$ cat config.mk
export PLATFORM = ihp-sg13g2
export DESIGN_NAME = hazard_ctrl_flat
export DESIGN_NICKNAME = d
export VERILOG_FILES = /design/src/rtl/hazard_ctrl_pkg.sv /design/src/rtl/hazard_ctrl_if.sv /design/src/rtl/hazard_ctrl_match.sv /design/src/rtl/hazard_ctrl.sv /design/src/flat_wrapper.sv
export SDC_FILE = /design/constraint.sdc
export NUM_CORES = 1
export LEC_CHECK = 0
export ABC_AREA = 1
export ABC_CLOCK_PERIOD_IN_PS = 2000
export BUFFER_PORTS_ARGS = -buffer_cell sg13g2_buf_2
export CAP_MARGIN = 25
export CELL_PAD_IN_SITES_DETAIL_PLACEMENT = 1
export CELL_PAD_IN_SITES_GLOBAL_PLACEMENT = 2
export CORE_UTILIZATION = 29
export CTS_BUF_LIST = sg13g2_buf_4
export DETAILED_ROUTE_END_ITERATION = 6
export PLACE_DENSITY = 0.75
export SLEW_MARGIN = 20
export SYNTH_ARGS = -nofsm -noshare
export SYNTH_HDL_FRONTEND = slang
export SYNTH_HIERARCHICAL = 1
export SYNTH_SLANG_ARGS = --single-unit
$ cat constraint.sdc
create_clock -name clk -period 2 [get_ports clk]
set_input_delay 0.1 -clock clk [delete_from_list [all_inputs] [get_ports clk]]
set_output_delay 0.1 -clock clk [all_outputs]
set_load 0.01 [all_outputs]
$ cat src/rtl/hazard_ctrl_pkg.sv
// Shared pipeline-control types for the decode hazard unit.
// Provides:
// - the register index type;
// - the writer class enum;
// - the scoreboard slot record;
// - the default multi-cycle latency;
// - a helper that tells whether a slot writes a given register.
package hazard_ctrl_pkg;

  localparam int unsigned NREG_BITS         = 5;
  localparam int unsigned MULTI_LAT_DEFAULT = 4;

  typedef logic [NREG_BITS-1:0] creg_addr_t;

  typedef enum logic [1:0] {
    KIND_ALU   = 2'd0,
    KIND_LOAD  = 2'd1,
    KIND_MULTI = 2'd2,
    KIND_NONE  = 2'd3
  } writer_kind_t;

  typedef struct packed {
    logic         valid;
    creg_addr_t   dst;
    logic         regwrite;
    writer_kind_t kind;
  } sb_slot_t;

  localparam sb_slot_t SLOT_BUBBLE = '{
    valid:    1'b0,
    dst:      {NREG_BITS{1'b0}},
    regwrite: 1'b0,
    kind:     KIND_NONE
  };

  // x0 is hardwired, so a slot targeting it never produces a value anyone waits for.
  function automatic logic slot_writes(input sb_slot_t s, input creg_addr_t r);
    return s.valid && s.regwrite && (s.dst != {NREG_BITS{1'b0}}) && (s.dst == r);
  endfunction

endpackage

$ cat src/rtl/hazard_ctrl_if.sv
// Decode-stage <-> hazard unit bundle.
// master: the decode stage.
//   - Drives the instruction fields and branch_taken.
//   - Receives the stall, flush and forward controls.
// slave: the hazard unit.
interface hazard_ctrl_if;
  import hazard_ctrl_pkg::*;

  logic         id_valid;
  creg_addr_t   id_rs1;
  creg_addr_t   id_rs2;
  logic         id_use_rs1;
  logic         id_use_rs2;
  creg_addr_t   id_dst;
  logic         id_regwrite;
  writer_kind_t id_kind;
  logic         branch_taken;

  logic         stall_f;
  logic         stall_d;
  logic         flush_d;
  logic         fwd_valid_a;
  logic         fwd_valid_b;
  logic         ex_busy;

  modport master (
    output id_valid, id_rs1, id_rs2, id_use_rs1, id_use_rs2,
           id_dst, id_regwrite, id_kind, branch_taken,
    input  stall_f, stall_d, flush_d, fwd_valid_a, fwd_valid_b, ex_busy
  );

  modport slave (
    input  id_valid, id_rs1, id_rs2, id_use_rs1, id_use_rs2,
           id_dst, id_regwrite, id_kind, branch_taken,
    output stall_f, stall_d, flush_d, fwd_valid_a, fwd_valid_b, ex_busy
  );

endinterface

$ cat src/rtl/hazard_ctrl_match.sv
// hazard_match: per-source RAW check against the EX/MEM/WB shadow slots.
// Ports:
// - src, use_src: register read by decode, and whether that read is real.
//   The caller folds id_valid into use_src.
// - ex_slot, mem_slot, wb_slot: shadow of the in-flight destinations.
// - ex_busy: a multi-cycle op is still occupying EX.
// - fwd: take the EX ALU result instead of the regfile.
// - stall: the value is not yet obtainable.
module hazard_match
  import hazard_ctrl_pkg::*;
(
  input  creg_addr_t src,
  input  logic       use_src,
  input  sb_slot_t   ex_slot,
  input  sb_slot_t   mem_slot,
  input  sb_slot_t   wb_slot,
  input  logic       ex_busy,
  output logic       fwd,
  output logic       stall
);

  // Youngest writer wins: only an idle ALU result in EX can be forwarded.
  // Anything older has no bypass path and must be waited out.
  always_comb begin
    fwd   = 1'b0;
    stall = 1'b0;
    if (use_src && (src != {NREG_BITS{1'b0}})) begin
      if (slot_writes(ex_slot, src)) begin
        if ((ex_slot.kind == KIND_ALU) && !ex_busy) begin
          fwd = 1'b1;
        end else begin
          stall = 1'b1;
        end
      end else if (slot_writes(mem_slot, src) || slot_writes(wb_slot, src)) begin
        stall = 1'b1;
      end else begin
        fwd   = 1'b0;
        stall = 1'b0;
      end
    end else begin
      fwd   = 1'b0;
      stall = 1'b0;
    end
  end

endmodule

$ cat src/rtl/hazard_ctrl.sv
// hazard_ctrl: decode-stage sequencing (forwarding select, stall, flush).
// State:
// - a 3-slot shadow of the EX/MEM/WB destination registers;
// - a busy counter that holds EX for multi-cycle ops.
// Ports:
// - clk, reset: clock and asynchronous active-high reset.
// - hz: the slave side of hazard_ctrl_if (decode fields in, controls out).
// All outputs are combinational from the state and the decode-side inputs.
module hazard_ctrl
  import hazard_ctrl_pkg::*;
#(
  parameter int unsigned MULTI_LAT = MULTI_LAT_DEFAULT
)(
  input  logic          clk,
  input  logic          reset,
  hazard_ctrl_if.slave  hz
);

  localparam int unsigned CNT_W = (MULTI_LAT > 1) ? $clog2(MULTI_LAT) : 1;
  localparam logic [CNT_W-1:0] CNT_ZERO = {CNT_W{1'b0}};
  localparam logic [CNT_W-1:0] CNT_ONE  = CNT_W'(1);
  // The first EX cycle is the advance itself, so only the remaining cycles are counted.
  localparam logic [CNT_W-1:0] CNT_LOAD = CNT_W'(MULTI_LAT - 1);

  sb_slot_t         ex_q, ex_d;
  sb_slot_t         mem_q, mem_d;
  sb_slot_t         wb_q, wb_d;
  logic [CNT_W-1:0] cnt_q, cnt_d;

  sb_slot_t id_slot_s;
  logic     ex_busy_s;
  logic     fwd_a_s, fwd_b_s;
  logic     stall_a_s, stall_b_s;
  logic     raw_stall_s;
  logic     redirect_s;
  logic     stall_s;
  logic     flush_s;

  assign ex_busy_s = (cnt_q != CNT_ZERO);

  assign id_slot_s = '{
    valid:    1'b1,
    dst:      hz.id_dst,
    regwrite: hz.id_regwrite,
    kind:     hz.id_kind
  };

  hazard_match u_match_a (
    .src      (hz.id_rs1),
    .use_src  (hz.id_valid && hz.id_use_rs1),
    .ex_slot  (ex_q),
    .mem_slot (mem_q),
    .wb_slot  (wb_q),
    .ex_busy  (ex_busy_s),
    .fwd      (fwd_a_s),
    .stall    (stall_a_s)
  );

  hazard_match u_match_b (
    .src      (hz.id_rs2),
    .use_src  (hz.id_valid && hz.id_use_rs2),
    .ex_slot  (ex_q),
    .mem_slot (mem_q),
    .wb_slot  (wb_q),
    .ex_busy  (ex_busy_s),
    .fwd      (fwd_b_s),
    .stall    (stall_b_s)
  );

  // Pipeline control.
  // - A branch cannot sit in EX behind a busy op, so the redirect is gated by ex_busy.
  // - A redirect overrides any stall: decode is discarded, so holding fetch is pointless.
  // - While EX is busy, decode just holds; no bubble is pushed into the occupied EX.
  always_comb begin
    raw_stall_s = stall_a_s || stall_b_s;
    redirect_s  = hz.branch_taken && !ex_busy_s;
    stall_s     = (raw_stall_s || ex_busy_s) && !redirect_s;
    flush_s     = redirect_s || (raw_stall_s && !ex_busy_s);
  end

  assign hz.stall_f     = stall_s;
  assign hz.stall_d     = stall_s;
  assign hz.flush_d     = flush_s;
  assign hz.fwd_valid_a = fwd_a_s;
  assign hz.fwd_valid_b = fwd_b_s;
  assign hz.ex_busy     = ex_busy_s;

  // Next shadow state.
  // - Busy: the multi-cycle op stays in EX and a bubble drains into MEM.
  // - Otherwise: the shadow advances, and EX takes the decode fields only when
  //   decode has a valid instruction and is not flushed.
  always_comb begin
    ex_d  = ex_q;
    mem_d = mem_q;
    wb_d  = wb_q;
    cnt_d = cnt_q;
    if (ex_busy_s) begin
      cnt_d = cnt_q - CNT_ONE;
      mem_d = SLOT_BUBBLE;
      wb_d  = mem_q;
    end else begin
      mem_d = ex_q;
      wb_d  = mem_q;
      if (flush_s || !hz.id_valid) begin
        ex_d  = SLOT_BUBBLE;
        cnt_d = CNT_ZERO;
      end else begin
        ex_d = id_slot_s;
        if (hz.id_kind == KIND_MULTI) begin
          cnt_d = CNT_LOAD;
        end else begin
          cnt_d = CNT_ZERO;
        end
      end
    end
  end

  // Shadow slots and busy counter; reset empties the pipeline immediately.
  always_ff @(posedge clk or posedge reset) begin
    if (reset) begin
      ex_q  <= SLOT_BUBBLE;
      mem_q <= SLOT_BUBBLE;
      wb_q  <= SLOT_BUBBLE;
      cnt_q <= CNT_ZERO;
    end else begin
      ex_q  <= ex_d;
      mem_q <= mem_d;
      wb_q  <= wb_d;
      cnt_q <= cnt_d;
    end
  end

endmodule

$ cat src/flat_wrapper.sv
// flat-port wrapper written by rule: the top's interface ports become plain ports
module hazard_ctrl_flat import hazard_ctrl_pkg::*;
#(
  parameter int unsigned MULTI_LAT = MULTI_LAT_DEFAULT
)
  (clk, reset, hz_id_valid, hz_id_rs1, hz_id_rs2, hz_id_use_rs1, hz_id_use_rs2, hz_id_dst, hz_id_regwrite, hz_id_kind, hz_branch_taken, hz_stall_f, hz_stall_d, hz_flush_d, hz_fwd_valid_a, hz_fwd_valid_b, hz_ex_busy);
  hazard_ctrl_if hz_i ();
  input  logic clk;
  input  logic reset;
  input wire logic [$bits(hz_i.id_valid)-1:0] hz_id_valid;
  input wire logic [$bits(hz_i.id_rs1)-1:0] hz_id_rs1;
  input wire logic [$bits(hz_i.id_rs2)-1:0] hz_id_rs2;
  input wire logic [$bits(hz_i.id_use_rs1)-1:0] hz_id_use_rs1;
  input wire logic [$bits(hz_i.id_use_rs2)-1:0] hz_id_use_rs2;
  input wire logic [$bits(hz_i.id_dst)-1:0] hz_id_dst;
  input wire logic [$bits(hz_i.id_regwrite)-1:0] hz_id_regwrite;
  input wire logic [$bits(hz_i.id_kind)-1:0] hz_id_kind;
  input wire logic [$bits(hz_i.branch_taken)-1:0] hz_branch_taken;
  output wire logic [$bits(hz_i.stall_f)-1:0] hz_stall_f;
  output wire logic [$bits(hz_i.stall_d)-1:0] hz_stall_d;
  output wire logic [$bits(hz_i.flush_d)-1:0] hz_flush_d;
  output wire logic [$bits(hz_i.fwd_valid_a)-1:0] hz_fwd_valid_a;
  output wire logic [$bits(hz_i.fwd_valid_b)-1:0] hz_fwd_valid_b;
  output wire logic [$bits(hz_i.ex_busy)-1:0] hz_ex_busy;
  assign hz_i.id_valid = hz_id_valid;
  assign hz_i.id_rs1 = hz_id_rs1;
  assign hz_i.id_rs2 = hz_id_rs2;
  assign hz_i.id_use_rs1 = hz_id_use_rs1;
  assign hz_i.id_use_rs2 = hz_id_use_rs2;
  assign hz_i.id_dst = hz_id_dst;
  assign hz_i.id_regwrite = hz_id_regwrite;
  assign hz_i.id_kind = hz_id_kind;
  assign hz_i.branch_taken = hz_branch_taken;
  assign hz_stall_f = hz_i.stall_f;
  assign hz_stall_d = hz_i.stall_d;
  assign hz_flush_d = hz_i.flush_d;
  assign hz_fwd_valid_a = hz_i.fwd_valid_a;
  assign hz_fwd_valid_b = hz_i.fwd_valid_b;
  assign hz_ex_busy = hz_i.ex_busy;
  hazard_ctrl #(.MULTI_LAT(MULTI_LAT)) u_core (.clk(clk), .reset(reset), .hz(hz_i));
endmodule
$ cat ihp-sg13g2_excerpts/config.mk
# From ihp-sg13g2/config.mk (excerpt)
# A value set with ?= is a default, which the design's own settings replace.
export DONT_USE_CELLS += \
sg13g2_lgcp_1 \
sg13g2_sighold \
sg13g2_slgcp_1 \
sg13g2_dfrbp_2
export IO_PLACER_V ?= Metal2
export IO_PLACER_H ?= Metal3
export CORE_MARGIN ?= 17.5
export PLACE_DENSITY ?= 0.65
export MIN_ROUTING_LAYER    ?= Metal2
export MAX_ROUTING_LAYER    ?= Metal5
$ cat ihp-sg13g2_excerpts/tech.lef
# From ihp-sg13g2/lef/sg13g2_tech.lef (excerpt)
LAYER Metal2
  TYPE ROUTING ;
  DIRECTION VERTICAL ;
  PITCH 0.48 ;
  WIDTH 0.20 ;
END Metal2
LAYER Metal3
  TYPE ROUTING ;
  DIRECTION HORIZONTAL ;
  PITCH 0.42 ;
  WIDTH 0.20 ;
END Metal3
LAYER Metal4
  TYPE ROUTING ;
  DIRECTION VERTICAL ;
  PITCH 0.48 ;
  WIDTH 0.20 ;
END Metal4
LAYER Metal5
  TYPE ROUTING ;
  DIRECTION HORIZONTAL ;
  PITCH 0.42 ;
  WIDTH 0.20 ;
END Metal5
# From ihp-sg13g2/lef/sg13g2_stdcell.lef (excerpt)
SITE CoreSite
  CLASS CORE ;
  SIZE 0.48 BY 3.78 ;
END CoreSite
$ cat ihp-sg13g2_excerpts/setRC.tcl
# From ihp-sg13g2/setRC.tcl (excerpt)
# Resistance in kohm and capacitance in pF, per um of wire. Final timing uses extracted values instead.
set_layer_rc -layer Metal2 -resistance 2.53519E-03 -capacitance 1.69121E-04
set_layer_rc -layer Metal3 -resistance 1.54329E-03 -capacitance 1.82832E-04
set_layer_rc -layer Metal4 -resistance 6.31424E-04 -capacitance 1.66454E-04
set_layer_rc -layer Metal5 -resistance 6.84051E-04 -capacitance 8.57431E-05
set_wire_rc -signal -resistance 2.07259E-03 -capacitance 1.73072E-04
set_wire_rc -clock -resistance 2.48603E-03 -capacitance 1.44812E-04
$ cat ihp-sg13g2_excerpts/cells.lib
/* Excerpt of the cell library that the flow read, with its values unchanged. Cells: for some kinds
   of gate, the type with the most total area after synthesis of the first run. Some cells of the
   worst setup path after layout of the first run are included. Delay tables are given for some arcs
   of that path, cut to the rows and columns near its slews and loads. Further tables are examples,
   with their first few index points only. Everything else is left out. */
/* ihp-sg13g2/lib/sg13g2_stdcell_typ_1p20V_25C.lib */
library (sg13g2_stdcell_typ_1p20V_25C) {
  delay_model : table_lookup;
  capacitive_load_unit (1,pf);
  leakage_power_unit : "1pW";
  time_unit : "1ns";
  voltage_unit : "1V";
  nom_temperature : 25;
  nom_voltage : 1.2;
  operating_conditions (sg13g2_stdcell_typ_1p20V_25C) {
    process : 1;
    temperature : 25;
    voltage : 1.2;
  }
  lu_table_template (TIMING_DELAY_7x7ds1) {
    variable_1 : input_net_transition;
    variable_2 : total_output_net_capacitance;
  }
  power_lut_template (passive_POWER_7x1ds1) {
    variable_1 : input_transition_time;
  }
  cell (sg13g2_buf_2) {
    area : 9.072;
    pin (X) {
      direction : "output";
      function : "A";
      max_capacitance : 0.6;
      timing () {
        related_pin : "A";
        timing_sense : positive_unate;
        timing_type : combinational;
        cell_rise (TIMING_DELAY_7x7ds1) {
          index_1 ("0.0186, 0.0966, 0.174");
          index_2 ("0.001, 0.0468, 0.078");
          values ( \
            "0.0560683, 0.126202, 0.169967", \
            "0.0935084, 0.164723, 0.20844", \
            "0.117733, 0.190429, 0.234213" \
          );
        }
      }
    }
    pin (A) {
      direction : "input";
      capacitance : 0.00261926;
    }
  }
  cell (sg13g2_dfrbpq_1) {
    area : 48.9888;
    cell_leakage_power : 510.516;
    pin (Q) {
      direction : "output";
      function : "IQ";
      max_capacitance : 0.3;
      timing () {
        related_pin : "CLK";
        timing_sense : non_unate;
        timing_type : rising_edge;
        cell_rise (TIMING_DELAY_7x7ds1) {
          index_1 ("0.0186, 0.0966");
          index_2 ("0.0234, 0.039");
          values ( \
            "0.221556, 0.264872", \
            "0.259702, 0.303134" \
          );
        }
      }
    }
    pin (CLK) {
      direction : "input";
      capacitance : 0.00276968;
      internal_power () {
        rise_power (passive_POWER_7x1ds1) {
          index_1 ("0.0186, 0.0966, 0.174");
          values ( \
            "0.0110468, 0.0106605, 0.0106869" \
          );
        }
      }
    }
    pin (D) {
      direction : "input";
      capacitance : 0.00141962;
    }
    pin (RESET_B) {
      direction : "input";
      capacitance : 0.00508666;
    }
    ff (IQ,IQN) {
      clear : "RESET_B'";
      clocked_on : "CLK";
      next_state : "D";
    }
  }
  cell (sg13g2_inv_1) {
    area : 5.4432;
    cell_leakage_power : 63.0032;
    pin (Y) {
      direction : "output";
      function : "!(A)";
      max_capacitance : 0.3;
    }
    pin (A) {
      direction : "input";
      capacitance : 0.00286745;
    }
  }
  cell (sg13g2_nand2_1) {
    area : 7.2576;
    cell_leakage_power : 81.2456;
    pin (Y) {
      direction : "output";
      function : "!(A*B)";
      max_capacitance : 0.3;
      timing () {
        related_pin : "A";
        timing_sense : negative_unate;
        timing_type : combinational;
        cell_rise (TIMING_DELAY_7x7ds1) {
          index_1 ("0.0186, 0.0966, 0.174, 0.3294");
          index_2 ("0.001, 0.0234, 0.039");
          values ( \
            "0.022718, 0.0868603, 0.130096", \
            "0.0437056, 0.129513, 0.174291", \
            "0.0541793, 0.163308, 0.213434", \
            "0.0673349, 0.215685, 0.278617" \
          );
        }
        cell_fall (TIMING_DELAY_7x7ds1) {
          index_1 ("0.0186, 0.0966");
          index_2 ("0.001, 0.0234");
          values ( \
            "0.0301493, 0.124142", \
            "0.0529312, 0.165599" \
          );
        }
      }
      timing () {
        related_pin : "B";
        timing_sense : negative_unate;
        timing_type : combinational;
        cell_rise (TIMING_DELAY_7x7ds1) {
          index_1 ("0.0186, 0.0966, 0.174");
          index_2 ("0.001, 0.0234, 0.039");
          values ( \
            "0.0264791, 0.090237, 0.133536", \
            "0.0522366, 0.133473, 0.178013", \
            "0.0659379, 0.1681, 0.217453" \
          );
        }
      }
    }
    pin (A) {
      direction : "input";
      capacitance : 0.00288593;
    }
    pin (B) {
      direction : "input";
      capacitance : 0.00297812;
    }
  }
  cell (sg13g2_nor2_1) {
    area : 7.2576;
    cell_leakage_power : 82.9235;
    pin (Y) {
      direction : "output";
      function : "!(A+B)";
      max_capacitance : 0.3;
      timing () {
        related_pin : "A";
        timing_sense : negative_unate;
        timing_type : combinational;
        cell_fall (TIMING_DELAY_7x7ds1) {
          index_1 ("0.0966, 0.174, 0.3294");
          index_2 ("0.001, 0.0234");
          values ( \
            "0.0514367, 0.123247", \
            "0.0665129, 0.158645", \
            "0.0866908, 0.21205" \
          );
        }
      }
      timing () {
        related_pin : "B";
        timing_sense : negative_unate;
        timing_type : combinational;
        cell_rise (TIMING_DELAY_7x7ds1) {
          index_1 ("0.0186, 0.0966");
          index_2 ("0.001, 0.0234");
          values ( \
            "0.0354437, 0.167884", \
            "0.0583183, 0.203188" \
          );
        }
      }
    }
    pin (A) {
      direction : "input";
      capacitance : 0.00304068;
    }
    pin (B) {
      direction : "input";
      capacitance : 0.00291906;
    }
  }
  cell (sg13g2_xnor2_1) {
    area : 14.5152;
    cell_leakage_power : 194.767;
    pin (Y) {
      direction : "output";
      function : "!(A^B)";
      max_capacitance : 0.3;
    }
    pin (A) {
      direction : "input";
      capacitance : 0.00562179;
    }
    pin (B) {
      direction : "input";
      capacitance : 0.00508831;
    }
  }
}
## After elaboration in Yosys (flattened, before gate mapping)

Cells that the tools add are included.

- Latch bits: 0
- Memories: 0
- Output and inout port bits: 6
- ROM bits: 0
- Register bits after elaboration: 25
- Memory bits (writable): 0

- Bitwise gates (word level): 0
- Eq/ne operators: 7
- Shift operators: 0
- Multiplexer cells: 17
- Reduce and logical (&&, ||, !) cells: 36
- Multiply operators: 0
- $add $sub $neg: 1
- Magnitude comparators: 0
- Divide/modulo/power cells: 0

Operator list:

| operator | number |
|---|---|
| 5-bit == test | 6 |
| 5-bit nonzero test | 5 |
| 1-bit logical AND | 20 |
| 9-bit 2-to-1 mux | 2 |
| 1-bit 2-to-1 mux | 12 |
| 1-bit logical OR | 6 |
| 2-bit 2-to-1 mux | 3 |
| 1-bit logical NOT | 3 |
| 2-bit == test (second input constant) | 1 |
| 2-bit logical NOT | 1 |
| 2-bit nonzero test | 1 |
| 2-bit by 1-bit subtractor with 2-bit output (second input constant) | 1 |

## Logic depth before layout (Yosys ltp)

Gate-level depths: netlist of the first run.

- Depth after elaboration: 13
- Gate-level depth with buffers: 12
- Gate-level depth less buffers: 11

## By module

Netlist of the first run, hierarchy kept.

Modules (own cells, without submodules):

| module | area an instance (sq um) | times used | seq. area each (sq um) | cells each |
|---|---|---|---|---|
| hazard_ctrl | 1930.5 | 1 | 1420.7 | 95 |
| hazard_match | 653.2 | 2 | 0.0 | 77 |

## Worst setup path after synthesis of the first run

Ideal clock, no wire load.

- Path kind: reg2reg
- Start point: register u_core.cnt_q[0]
- End point: register u_core/ex_q[0] in the netlist's numbering
- Data arrival time: 1166 ps
- Stages on the path, launching flop included: 12
- Required time: 1882 ps
- Setup slack: 716 ps
- Cell sequence: dfrbpq_1 -> nor2_1 -> inv_2 -> buf_4 -> nor3_1 -> nand3_1 -> nand2_1 -> nor2_1 -> nor3_1 -> buf_2 -> nand3_1 -> nand2_1

- Cells in the longest elaborated chain, start to end: 11
- Elaborated cells on any way between the ends: 14
- Those cells by class: 6 x mux; 8 x reduce/logical

Ends and longest elaborated chain:

| what | RTL line | RTL |
|---|---|---|
| start: declaration | hazard_ctrl.sv:28 | `logic [CNT_W-1:0] cnt_q, cnt_d;` |
| start signal: assignment | hazard_ctrl.sv:129 | `cnt_q <= cnt_d;` |
| 2-bit nonzero test | hazard_ctrl.sv:39 | `assign ex_busy_s = (cnt_q != CNT_ZERO);` |
| named net hz_ex_busy | flat_wrapper.sv:24 | `output wire logic [$bits(hz_i.ex_busy)-1:0] hz_ex_busy;` |
| 1-bit logical NOT | hazard_ctrl_match.sv:29 | `if ((ex_slot.kind == KIND_ALU) && !ex_busy) begin` |
| 1-bit logical AND | hazard_ctrl_match.sv:29 |  |
| 1-bit 2-to-1 mux | hazard_ctrl_match.sv:29 |  |
| 1-bit 2-to-1 mux | hazard_ctrl_match.sv:28 | `if (slot_writes(ex_slot, src)) begin` |
| 1-bit 2-to-1 mux | hazard_ctrl_match.sv:27 | `if (use_src && (src != {NREG_BITS{1'b0}})) begin` |
| named net u_core.stall_a_s | hazard_ctrl.sv:33 | `logic stall_a_s, stall_b_s;` |
| 1-bit logical OR | hazard_ctrl.sv:75 | `raw_stall_s = stall_a_s \|\| stall_b_s;` |
| 1-bit logical AND | hazard_ctrl.sv:78 | `flush_s = redirect_s \|\| (raw_stall_s && !ex_busy_s);` |
| 1-bit logical OR | hazard_ctrl.sv:78 |  |
| 1-bit logical OR | hazard_ctrl.sv:104 | `if (flush_s \|\| !hz.id_valid) begin` |
| 9-bit 2-to-1 mux | hazard_ctrl.sv:104 |  |
| end signal: assignment | hazard_ctrl.sv:121 | `ex_q <= SLOT_BUBBLE;` |
| end signal: assignment | hazard_ctrl.sv:126 | `ex_q <= ex_d;` |
| end: declaration | hazard_ctrl.sv:25 | `sb_slot_t ex_q, ex_d;` |

The timed path passes the listed nets, and every way through them passes these cells.
A chain may end at the register's enable or synchronous reset.

## Worst setup path after layout of the first run

- Start point: register u_core/ex_q[5] in the netlist's numbering
- End point: output port hz_flush_d

- Cells in the longest elaborated chain, start to end: 8
- Elaborated cells on any way between the ends: 13
- Those cells by class: 2 x eq/ne; 4 x mux; 7 x reduce/logical

Ends and longest elaborated chain:

| what | RTL line | RTL |
|---|---|---|
| 5-bit nonzero test | hazard_ctrl_pkg.sv:38 | `return s.valid && s.regwrite && (s.dst != {NREG_BITS{1'b0}}) && (s.dst == r);` |
| 1-bit logical AND | hazard_ctrl_pkg.sv:38 |  |
| 1-bit logical AND (*) | hazard_ctrl_pkg.sv:38 |  |
| 1-bit 2-to-1 mux (*) | hazard_ctrl_match.sv:28 |  |
| 1-bit 2-to-1 mux (*) | hazard_ctrl_match.sv:27 |  |
| named net u_core.stall_a_s | hazard_ctrl.sv:33 |  |
| 1-bit logical OR (*) | hazard_ctrl.sv:75 |  |
| 1-bit logical AND (*) | hazard_ctrl.sv:78 |  |
| 1-bit logical OR (*) | hazard_ctrl.sv:78 |  |
| end: declaration | flat_wrapper.sv:21 | `output wire logic [$bits(hz_i.flush_d)-1:0] hz_flush_d;` |

Mark *: on every way through the listed nets, which the timed path passes. The rest lies on a longest branch.

## Use of the excerpt's cells after synthesis of the first run

Cells by type:

| cell | number | area (sq um) |
|---|---|---|
| dfrbpq_1 | 29 | 1420.7 |
| nand2_1 | 62 | 450.0 |
| nor2_1 | 41 | 297.6 |
| xnor2_1 | 14 | 203.2 |
| inv_1 | 28 | 152.4 |
| buf_2 | 1 | 9.1 |
| types not in the excerpt (13) | 74 | 704.0 |
| total | 249 | 3236.9 |

## Worst setup path after layout of the first run, arc by arc

Loads are pin plus wire capacitance. Wire resistance can move a delay away from a plain table lookup.

- Path kind: reg2out
- Launch clock arrival: 0.1947 ns

Arc by arc:

| cell | pins | transitions | wire delay to the input (ns) | slew at the input (ns) | fanout | output load (pF) | cell delay (ns) | arrival at the output (ns) |
|---|---|---|---|---|---|---|---|---|
| dfrbpq_1 | CLK->Q | rise->rise | 0.0000 | 0.0507 | 5 | 0.0281 | 0.2499 | 0.4446 |
| buf_1 | A->X | rise->rise | 0.0002 | 0.1197 | 6 | 0.0269 | 0.1652 | 0.6099 |
| nor2_1 | A->Y | rise->fall | 0.0003 | 0.1159 | 1 | 0.0048 | 0.0682 | 0.6785 |
| nand2_1 | B->Y | fall->rise | 0.0000 | 0.0431 | 1 | 0.0035 | 0.0422 | 0.7207 |
| nand2_1 | A->Y | rise->fall | 0.0000 | 0.0318 | 2 | 0.0069 | 0.0598 | 0.7805 |
| nand2_1 | A->Y | fall->rise | 0.0000 | 0.0522 | 1 | 0.0047 | 0.0438 | 0.8244 |
| nand3_1 | B->Y | rise->fall | 0.0000 | 0.0429 | 2 | 0.0103 | 0.1184 | 0.9428 |
| nand2_1 | A->Y | fall->rise | 0.0001 | 0.1072 | 1 | 0.0047 | 0.0597 | 1.0026 |
| nor2b_1 | A->Y | rise->fall | 0.0000 | 0.0454 | 1 | 0.0047 | 0.0390 | 1.0417 |
| nor2_1 | B->Y | fall->rise | 0.0001 | 0.0297 | 2 | 0.0147 | 0.1208 | 1.1625 |
| nor3_1 | A->Y | rise->fall | 0.0004 | 0.1359 | 1 | 0.0027 | 0.0742 | 1.2371 |
| buf_1 | A->X | fall->fall | 0.0000 | 0.0466 | 5 | 0.0215 | 0.1153 | 1.3524 |
| buf_1 | A->X | fall->fall | 0.0004 | 0.0750 | 7 | 0.0268 | 0.1400 | 1.4928 |
| nor2_1 | B->Y | fall->rise | 0.0004 | 0.0893 | 1 | 0.0039 | 0.0748 | 1.5680 |
| buf_2 | A->X | rise->rise | 0.0000 | 0.0625 | 1 | 0.0143 | 0.0976 | 1.6657 |

- Data arrival time: 1.6659 ns
- Required time: 1.9000 ns
- Setup slack: 0.2341 ns

==> results of run 1 <==
routing by layer:
layer | track usage [%] | up-vias | share of wire (%)
Metal5 | 0 | - | 0
Metal4 | 0.152 | 0 | 1.6
Metal3 | 8.78 | 11 | 47
Metal2 | 11.1 | 656 | 51
Metal1 | - | 843 | -
registers in the layout, summed over array words and instances (netlist names):
register,count
u_core/ex_q,9
u_core/mem_q,7
u_core/wb_q,7
u_core/cnt_q,2
report_power, final:
group	internal [mW]	switching [mW]
sequential	0.711	0.0197
clock	0.0970	0.110
combinational	0.0622	0.0768
through the flow:
step | utilization, % | instance area [sq um] | instances
6_report | 34.2 | 3410 | 284
5_1_grt | 34.2 | 3410 | 284
4_1_cts | 34.2 | 3410 | 284
3_5_place_dp | 33.3 | 3320 | 276
3_3_place_gp | 33.3 | 3320 | 276
2_1_floorplan | - | 3000 | 239
critical path, cell delays in order (launching register included):
cell      delay, ns
dfrbpq_1       0.25
buf_1          0.17
nor2_1         0.07
nand2_1        0.04
nand2_1        0.06
nand2_1        0.04
nand3_1        0.12
nand2_1        0.06
nor2b_1        0.04
nor2_1         0.12
nor3_1         0.07
buf_1          0.12
buf_1          0.14
nor2_1         0.07
buf_2          0.10
worst min-delay path by stage:
stage | start | to | slack [ns] | cells past startpoint
global placement | u_core/mem_q[2]$_DFF_PP0_ | u_core/wb_q[2]$_DFF_PP0_ | 0.21 | 0
CTS | hz_id_dst[3] | u_core/ex_q[6]$_DFFE_PP0N_ | 0.07 | 3
global route | hz_id_dst[3] | u_core/ex_q[6]$_DFFE_PP0N_ | 0.06 | 3
floorplan | u_core/mem_q[2]$_DFF_PP0_ | u_core/wb_q[2]$_DFF_PP0_ | 0.20 | 0
finish | hz_id_dst[3] | u_core/ex_q[6]$_DFFE_PP0N_ | 0.07 | 3
detailed placement | u_core/mem_q[2]$_DFF_PP0_ | u_core/wb_q[2]$_DFF_PP0_ | 0.21 | 0
area by class of cell:
cell class              instances  area, sq um  area share (%)
clock buffers                   5         72.6            2.13
flip-flops and latches         25         1220            35.9
multi-input cells             183         1590            46.6
clock inverters                 3         16.3           0.479
inverters                      28          160            4.69
repair buffers                 40          345            10.1
==> key figures, run 1 <==
Detailed routing
  • Wl on Metal2: 3260 um
  • Metal4 wire len: 104 um
  • Metal3 wire length: about 3000 um
  • Vias per cell: about 5.3
  • DR pass1 iterations: 4
  • # DRC: 0
  • Final WL: ~6400 um
  • Final ANT Viol Nets: 0
  • Iter 0 DRT Violations: 39
  • DR WL/cell: 22.5 um
  • Vias: between 1500 and 2000

Worst setup path
  • CP endpoint: hz_flush_d
  • R2R Setup Slk: 0.41 ns
  • CP max FO: 7
  • Crit Path Class: reg -> out
  • WP data required: between 1.5 and 2 ns
  • Data arrival time of the critical path: 1.67 ns
  • Reg-to-Reg Start: u_core/ex_q[5]$_DFFE_PP0N_
  • Worst Setup Start Kind: register
  • Worst Setup End Kind: output port
  • RR Endpoint: u_core/cnt_q[1]$_DFF_PP0_
  • Crit path from: u_core/ex_q[5]$_DFFE_PP0N_
  • Reg2Reg Depth: 14

Power
  • Post-layout power: ~1.1 mW
  • Peak VDD IR: 2080 uV
  • Lkg Pwr: 389 nW
  • Pwr Density: roughly 320 nW/um^2

Timing
  • Max-fanout violation count: 0
  • Slew of the pin with the lowest slew margin: between 0.2 and 0.25 ns
  • Fin. max-slew vios: 0
  • Period minus WS final: roughly 1.8 ns
  • Fin Hold WS: 0.0709 ns
  • Setup TNS: 0 ns
  • Setup-failing EPs final: 0
  • Final period util: roughly nine tenths
  • Max-slew headroom: slightly above 90%
  • Fmax: 566 MHz
  • Setup ws final: around 0.23 ns
  • RSZ-0062 raised after global routing: no
  • Clock skew: 0.00619 ns
  • Fin. Hold Viols: 0

CTS
  • Clk Latency, worst-skew pair: 0.19 ns
  • CTS sink cnt: 25
  • CTS tree: done
  • Root Driver: buf_4
  • CTS Hold Bufs: 0
  • H-Tree Depth: 2
  • Num CTS Buffers: 5
  • Postcts setup bufs: 0
  • Clk slew on worst S/H paths: approximately 0.05 ns
  • CTS resizes: 0
  • Buffer depth of the longest clock path: 2

Floorplanning
  • Ports: 30
  • Die width: roughly 140 um
  • Die H: roughly 140 um
  • Well Taps: 0
  • Initial core utilization: 30.2%
  • Core Footprint: 9950 sq um
  • Row Count: 26
  • Die ar.: around 19000 sq um

Synth
  • YS warnings: 6
  • Synthesized area: 3000 sq um
  • Mapped Cells: roughly 240
  • Net count after synthesis: 263
  • Syn Area/Cell: 12.6 sq um

Place
  • Final HPWL DP: 5510 um
  • Buffers added on ports: 29
  • DP Worst Slack: 0.390 ns
  • Routability cong.: between 0.5 and 0.6

Finish
  • Area Growth Syn to Fin: 13.4%
  • Commonest cells after routing, fill and taps aside: nand2_1, nor2_1, buf_2
  • Commonest non-fill, non-tap cell in the layout: nand2_1
  • Fillers: about 800
  • Ant diodes: 0
  • Nets: 307
  • Ratio of cells with drive above 1 in the final layout: 14.8%

Global routing
  • Vias in the first global route: around 1700
  • First-pass GRT wire length: 10000 um
  • GRT overflow: 0
  • Initial antenna violation count: 0
  • GRT Util Overall: 4.95%
  • Largest net degree at the start of global routing: 9

Run status
  • Outcome: completed

Hold path
  • Hold Path Class: in -> reg

Flow run
  • Max-cap violations: 0
Power figures use the tool's default switching activity.
==> run 2: changes to the inputs <==
- RECOVER_POWER: not set -> 100
==> key figures, run 2 (synthesis gave the netlist of run 1 again) <==
Run status
  • Outcome: completed

Detailed routing
  • Iter 0 DRT Violations: 39 (unchanged)
  • DR pass1 iterations: 4 (unchanged)
  • Vias per cell: 5.32 (about the same)
  • Top sig layer: Metal4
  • # DRC: 0 (unchanged)
  • Final ANT Viol Nets: 0 (unchanged)
  • Metal3 wire length: 3030 um (about the same)
  • DR WL/cell: 22.6 um (+0.17%)
  • Final WL: 6410 um (+0.17%)
  • Wl on Metal2: 3270 um (+0.40%)
  • Vias: 1511 (+0.066%)
  • Metal4 wire len: 104 um (unchanged)

Finish
  • Nets: 307 (unchanged)
  • Final Instance Area: 3390 sq um (-0.37%)
  • Ant diodes: 0 (unchanged)
  • Ratio of cells with drive above 1 in the final layout: 12.7% (-2.1 points)
  • Commonest non-fill, non-tap cell in the layout: nand2_1
  • Non-Filler Instances: 284 (unchanged)
  • Area Growth Syn to Fin: 13.0%
  • Largest registers: u_core/ex_q: 9 flops, u_core/mem_q: 7 flops, u_core/wb_q: 7 flops
  • Max reg flops: 9 (unchanged)
  • Commonest cells after routing, fill and taps aside: nand2_1, nor2_1, inv_1
  • Reg with most FFs: u_core/ex_q
  • Post-layout utilization of the core: 34.1% (-0.13 points)

Global routing
  • GRT Util Overall: 4.95% (unchanged)
  • First-pass GRT wire length: 10000 um (unchanged)
  • Largest net degree at the start of global routing: 9 (unchanged)
  • GRT overflow: 0 (unchanged)
  • Vias in the first global route: 1660 (unchanged)
  • Initial antenna violation count: 0 (unchanged)

Worst setup path
  • Critical Path Most Common Cell: nand2_1
  • Largest stage delay on the critical path: 0.25 ns (about the same)
  • Cell family with most CP delay: simple AND/OR/NAND/NOR gates
  • Cells along the critical path: buf_1 > nor2_1 > nand2_1 > nand2_1 > nand2_1 > nand3_1 > nand2_1 > nor2b_1 > nor2_1 > nor3_1 > buf_1 > buf_1 > nor2_1 > buf_2
  • Worst Setup Start Kind: register
  • CP max FO: 7 (unchanged)
  • Crit Path Class: reg -> out
  • Data arrival time of the critical path: 1.67 ns (about the same)
  • Worst Setup End Kind: output port
  • WP data required: 1.90 ns (about the same)
  • Slowest-stage cell, CP: dfrbpq_1
  • Buf/Inv on CP: 4 (unchanged)

Place
  • Final HPWL DP: 5510 um (unchanged)
  • Buffers added on ports: 29 (unchanged)
  • Post-Place Cell Area: 3320 sq um (unchanged)
  • Inst Count DP: 276 (unchanged)
  • Routability cong.: 0.506 (unchanged)

CTS
  • Clk slew on worst S/H paths: 0.05 ns (about the same)
  • CTS tree: done
  • Postcts setup bufs: 0 (unchanged)
  • H-Tree Depth: 2 (unchanged)
  • CTS Hold Bufs: 0 (unchanged)
  • Clk Latency, worst-skew pair: 0.19 ns (about the same)
  • CTS resizes: 0 (unchanged)
  • Root Driver: buf_4
  • Num CTS Buffers: 5 (unchanged)
  • Buffer depth of the longest clock path: 2 (unchanged)
  • CTS sink cnt: 25 (unchanged)

Floorplanning
  • Die ar.: 18700 sq um (unchanged)
  • Well Taps: 0 (unchanged)
  • Initial core utilization: 30.2% (unchanged)
  • Row Count: 26 (unchanged)
  • Die width: 137 um (unchanged)
  • Ports: 30 (unchanged)
  • Die H: 137 um (unchanged)
  • Core Footprint: 9950 sq um (unchanged)

Timing
  • Final period util: 88.4% (+0.10 points)
  • Fin. max-slew vios: 0 (unchanged)
  • Fin Hold WS: 0.0709 ns (+0.0000167 ns)
  • Max-slew headroom: 91.2% (about the same)
  • RSZ-0062 raised after global routing: no
  • Fin. Hold Viols: 0 (unchanged)
  • Setup-failing EPs final: 0 (unchanged)
  • Clock skew: 0.00618 ns (-0.0000131 ns)
  • Fmax: 566 MHz (-0.11%)
  • Period minus WS final: 1.77 ns (+0.00202 ns)
  • Setup TNS: 0 ns (unchanged)
  • Max-fanout violation count: 0 (unchanged)
  • Slew of the pin with the lowest slew margin: 0.220 ns (+0.00194 ns)

Hold path
  • Hold Path Class: in -> reg

Power
  • Lkg Pwr: 390 nW (+0.18%)
  • Peak VDD IR: 2080 uV (about the same)
  • Pwr Density: 317 nW/um^2 (+0.24%)

Flow run
  • Max-cap violations: 0 (unchanged)
-- run 2: changes by cell type in the layout (fill, tap and decap cells not counted) --
cell     before  now
buf_1        10   15
buf_2        30   25
nor2b_1      16   17
nor2b_2       2    1
-- run 2: layout make-up --
type                            count  area (sq um)
Multi-Input combinational cell    183          1590
Inverter                           28           160
Sequential cell                    25          1220
Clock inverter                      3          16.3
Fill cell                         787          6560
Timing Repair Buffer               40           336
Clock buffer                        5          72.6
-- run 2: report_power, final --
part	internal (mW)	total, mW	switching [mW]
Sequential	0.711	0.730	0.0197
Combinational	0.0609	0.138	0.0766
Clock	0.0970	0.208	0.111
Total	0.868	1.08	0.207
-- run 2: per-stage QoR --
stage          setup slack, ns  power, mW
5_1_grt                 0.0284       1.12
6_report                 0.232       1.08
3_5_place_dp             0.390      0.881
3_3_place_gp             0.411      0.880
2_1_floorplan            0.722      0.823
4_1_cts                  0.195       1.09
-- run 2: metal layers --
metal / GRT usage [%] / up-vias
Metal1: - / 842
Metal2: 11.1 / 658
Metal3: 8.78 / 11
Metal4: 0.152 / 0
Metal5: 0 / -
-- run 2: worst min-delay path, cell delays in order --
cell,delay [ns]
buf_2,0.06
nand3_1,0.04
nand2_1,0.04
-- run 2: final timing paths --
path	startpoint	end	slack (ns)	depth (start not counted)
worst min register to register	u_core/mem_q[8]$_DFF_PP0_	u_core/wb_q[8]$_DFF_PP0_	0.22	0
worst max register to register	u_core/ex_q[5]$_DFFE_PP0N_	u_core/cnt_q[1]$_DFF_PP0_	0.41	14
worst max-delay path	u_core/ex_q[5]$_DFFE_PP0N_	hz_flush_d	0.23	14
min in group asynchronous	reset	u_core/ex_q[6]$_DFFE_PP0N_	0.29	2
max in group asynchronous	reset	u_core/wb_q[2]$_DFF_PP0_	1.23	4
worst min-delay path	hz_id_dst[3]	u_core/ex_q[6]$_DFFE_PP0N_	0.07	3
==> run 3: changes to the inputs <==
- ABC_AREA: 1 -> not set
- PLACE_DENSITY: 0.75 -> 0.72
==> key figures, run 3 <==
Worst setup path
  • Cells along the critical path: xor2_1 > nor3_1 > nand3_1 > nor3_1 > nor3_1 > nor3_1 > nand3_1 > buf_1 > o21ai_1
  • Crit path from: u_core/ex_q[5]$_DFFE_PP0N_
  • Reg2Reg Depth: 9 (-5)
  • Largest stage delay on the critical path: 0.25 ns (about the same)
  • Critical path depth: 9 (-5)
  • Critical Path Most Common Cell: nor3_1
  • Worst Setup Start Kind: register
  • CP endpoint: u_core/ex_q[6]$_DFFE_PP0N_
  • Slowest-stage cell, CP: dfrbpq_1
  • R2R Setup Slk: 0.30 ns (-0.11 ns)
  • Cell family with most CP delay: simple AND/OR/NAND/NOR gates
  • Buf/Inv on CP: 1 (-3)
  • Crit Path Class: reg -> reg
  • WP data required: 2.06 ns (+0.16 ns)
  • Worst Setup End Kind: register
  • RR Endpoint: u_core/ex_q[6]$_DFFE_PP0N_
  • Reg-to-Reg Start: u_core/ex_q[5]$_DFFE_PP0N_
  • CP max FO: 8 (+1)
  • Data arrival time of the critical path: 1.76 ns (+0.09 ns)

Power
  • Peak VDD IR: 1740 uV (-16%)
  • P_int: 0.857 mW (-1.3%)
  • Sw power: 0.190 mW (-7.9%)
  • Lkg Pwr: 343 nW (-12%)
  • Sequential power share: 69.8% (+1.9 points)
  • Pwr Density: 366 nW/um^2 (+15%)
  • Combinational share of power: 10.4% (-2.4 points)
  • Sw Ratio: 18.2% (-1.1 points)
  • Clock power frac: 19.8% (+0.5 points)

Global routing
  • GRT Util Overall: 4.93% (-0.025 points)
  • Vias in the first global route: 1328 (-20%)
  • Largest net degree at the start of global routing: 9 (unchanged)
  • GRT overflow: 0 (unchanged)
  • Initial antenna violation count: 0 (unchanged)
  • First-pass GRT wire length: 8840 um (-12%)

Timing
  • Clock skew: 0.00852 ns (+0.00234 ns)
  • Max-fanout violation count: 0 (unchanged)
  • Slew of the pin with the lowest slew margin: 0.230 ns (+0.0103 ns)
  • Fin. Hold Viols: 0 (unchanged)
  • Fin Hold WS: 0.0585 ns (-0.0123 ns)
  • RSZ-0062 raised after global routing: no
  • Period minus WS final: 1.70 ns (-0.0638 ns)
  • Fin. max-slew vios: 0 (unchanged)
  • Fmax: 587 MHz (+3.7%)
  • Final period util: 85.2% (-3.2 points)
  • Max-slew headroom: 90.8% (-0.41 points)
  • Setup-failing EPs final: 0 (unchanged)
  • Setup TNS: 0 ns (unchanged)

Finish
  • Largest registers: u_core/ex_q: 9 flops, u_core/mem_q: 7 flops, u_core/wb_q: 7 flops
  • Max reg flops: 9 (unchanged)
  • Ant diodes: 0 (unchanged)
  • Commonest cells after routing, fill and taps aside: dfrbpq_1, buf_2, inv_1, xor2_1, o21ai_1
  • Commonest non-fill, non-tap cell in the layout: dfrbpq_1
  • Reg with most FFs: u_core/ex_q
  • Area Growth Syn to Fin: 12.1%
  • Nets: 216 (-30%)
  • Ratio of cells with drive above 1 in the final layout: 15.5% (+2.9 points)

Floorplanning
  • Die H: 129 um (-5.8%)
  • Well Taps: 0 (unchanged)
  • Core Footprint: 8490 sq um (-15%)
  • Initial core utilization: 30.1% (-0.079 points)
  • Row Count: 24 (-7.7%)
  • Die width: 129 um (-5.8%)
  • Ports: 30 (unchanged)
  • Die ar.: 16600 sq um (-11%)

Synth
  • Net count after synthesis: 178 (-32%)
  • Mapped Cells: 154 (-36%)
  • Synthesized area: 2560 sq um (-15%)
  • YS warnings: 6 (unchanged)
  • Syn Area/Cell: 16.6 sq um (+32%)

Detailed routing
  • Metal4 wire len: 49 um (-53%)
  • Wl on Metal2: 3130 um (-4.5%)
  • Vias: 1159 (-23%)
  • Vias per cell: 6.01 (+13%)
  • Final ANT Viol Nets: 0 (unchanged)
  • DR pass1 iterations: 4 (unchanged)
  • # DRC: 0 (unchanged)
  • Final WL: 5540 um (-14%)
  • Top sig layer: Metal4
  • DR WL/cell: 28.7 um (+27%)
  • Metal3 wire length: 2360 um (-22%)
  • Iter 0 DRT Violations: 31 (-21%)

CTS
  • H-Tree Depth: 2 (unchanged)
  • CTS resizes: 0 (unchanged)
  • Root Driver: buf_4
  • Postcts setup bufs: 0 (unchanged)
  • Buffer depth of the longest clock path: 2 (unchanged)
  • CTS sink cnt: 25 (unchanged)
  • CTS Hold Bufs: 0 (unchanged)
  • Clk slew on worst S/H paths: 0.05 ns (about the same)
  • Clk Latency, worst-skew pair: 0.19 ns (about the same)
  • Num CTS Buffers: 5 (unchanged)
  • CTS tree: done

Place
  • Routability cong.: 0.480 (-5.2%)
  • Buffers added on ports: 29 (unchanged)
  • Final HPWL DP: 4530 um (-18%)

Flow run
  • Max-cap violations: 0 (unchanged)

Run status
  • Outcome: completed

Hold path
  • Hold Path Class: in -> reg
-- run 3: area by class of cell --
| class | count | area (sq um) |
|---|---|---|
| fill | 631 | 5620 |
| sequential | 25 | 1220 |
| multi-input combinational | 108 | 1160 |
| timing repair buffer | 35 | 298 |
| inverter | 17 | 92.5 |
| clock buffer | 5 | 72.6 |
| clock inverter | 3 | 16.3 |
-- run 3: worst min path at each step --
stage	startpoint	cells after the start	to
global placement	u_core/mem_q[2]$_DFF_PP0_	0	u_core/wb_q[2]$_DFF_PP0_
global route	hz_id_kind[0]	2	u_core/ex_q[0]$_DFFE_PP1N_
finish	hz_id_kind[0]	2	u_core/ex_q[0]$_DFFE_PP1N_
CTS	hz_id_kind[0]	2	u_core/ex_q[0]$_DFFE_PP1N_
detailed placement	u_core/mem_q[8]$_DFF_PP0_	0	u_core/wb_q[8]$_DFF_PP0_
floorplan	hz_id_kind[0]	1	u_core/ex_q[0]$_DFFE_PP1N_
-- run 3: routing by layer --
metal | global-route usage [%] | up-vias
Metal1 | - | 613
Metal2 | 12.6 | 538
Metal3 | 7.70 | 8
Metal4 | 0 | 0
Metal5 | 0 | -
-- run 3: metrics by stage --
step / instance area, sq um / setup slack [ns] / std cells / power [mW] / util (%)
2_1_floorplan: 2560 / 0.715 / 154 / 0.803 / -
3_3_place_gp: 2810 / 0.412 / 185 / 0.848 / 33.1
4_1_cts: 2900 / 0.342 / 193 / 1.06 / 34.1
6_report: 2870 / 0.296 / 193 / 1.05 / 33.8
5_1_grt: 2870 / 0.104 / 193 / 1.09 / 33.8
3_5_place_dp: 2810 / 0.371 / 185 / 0.852 / 33.1
-- run 3: power by group through the flow --
stage          Sequential (mW)  Clock [mW]  Combinational [mW]
2_1_floorplan            0.733           0              0.0702
3_3_place_gp             0.739           0               0.109
3_5_place_dp             0.741           0               0.111
4_1_cts                  0.731       0.215               0.112
5_1_grt                  0.733       0.238               0.122
6_report                 0.731       0.208               0.109
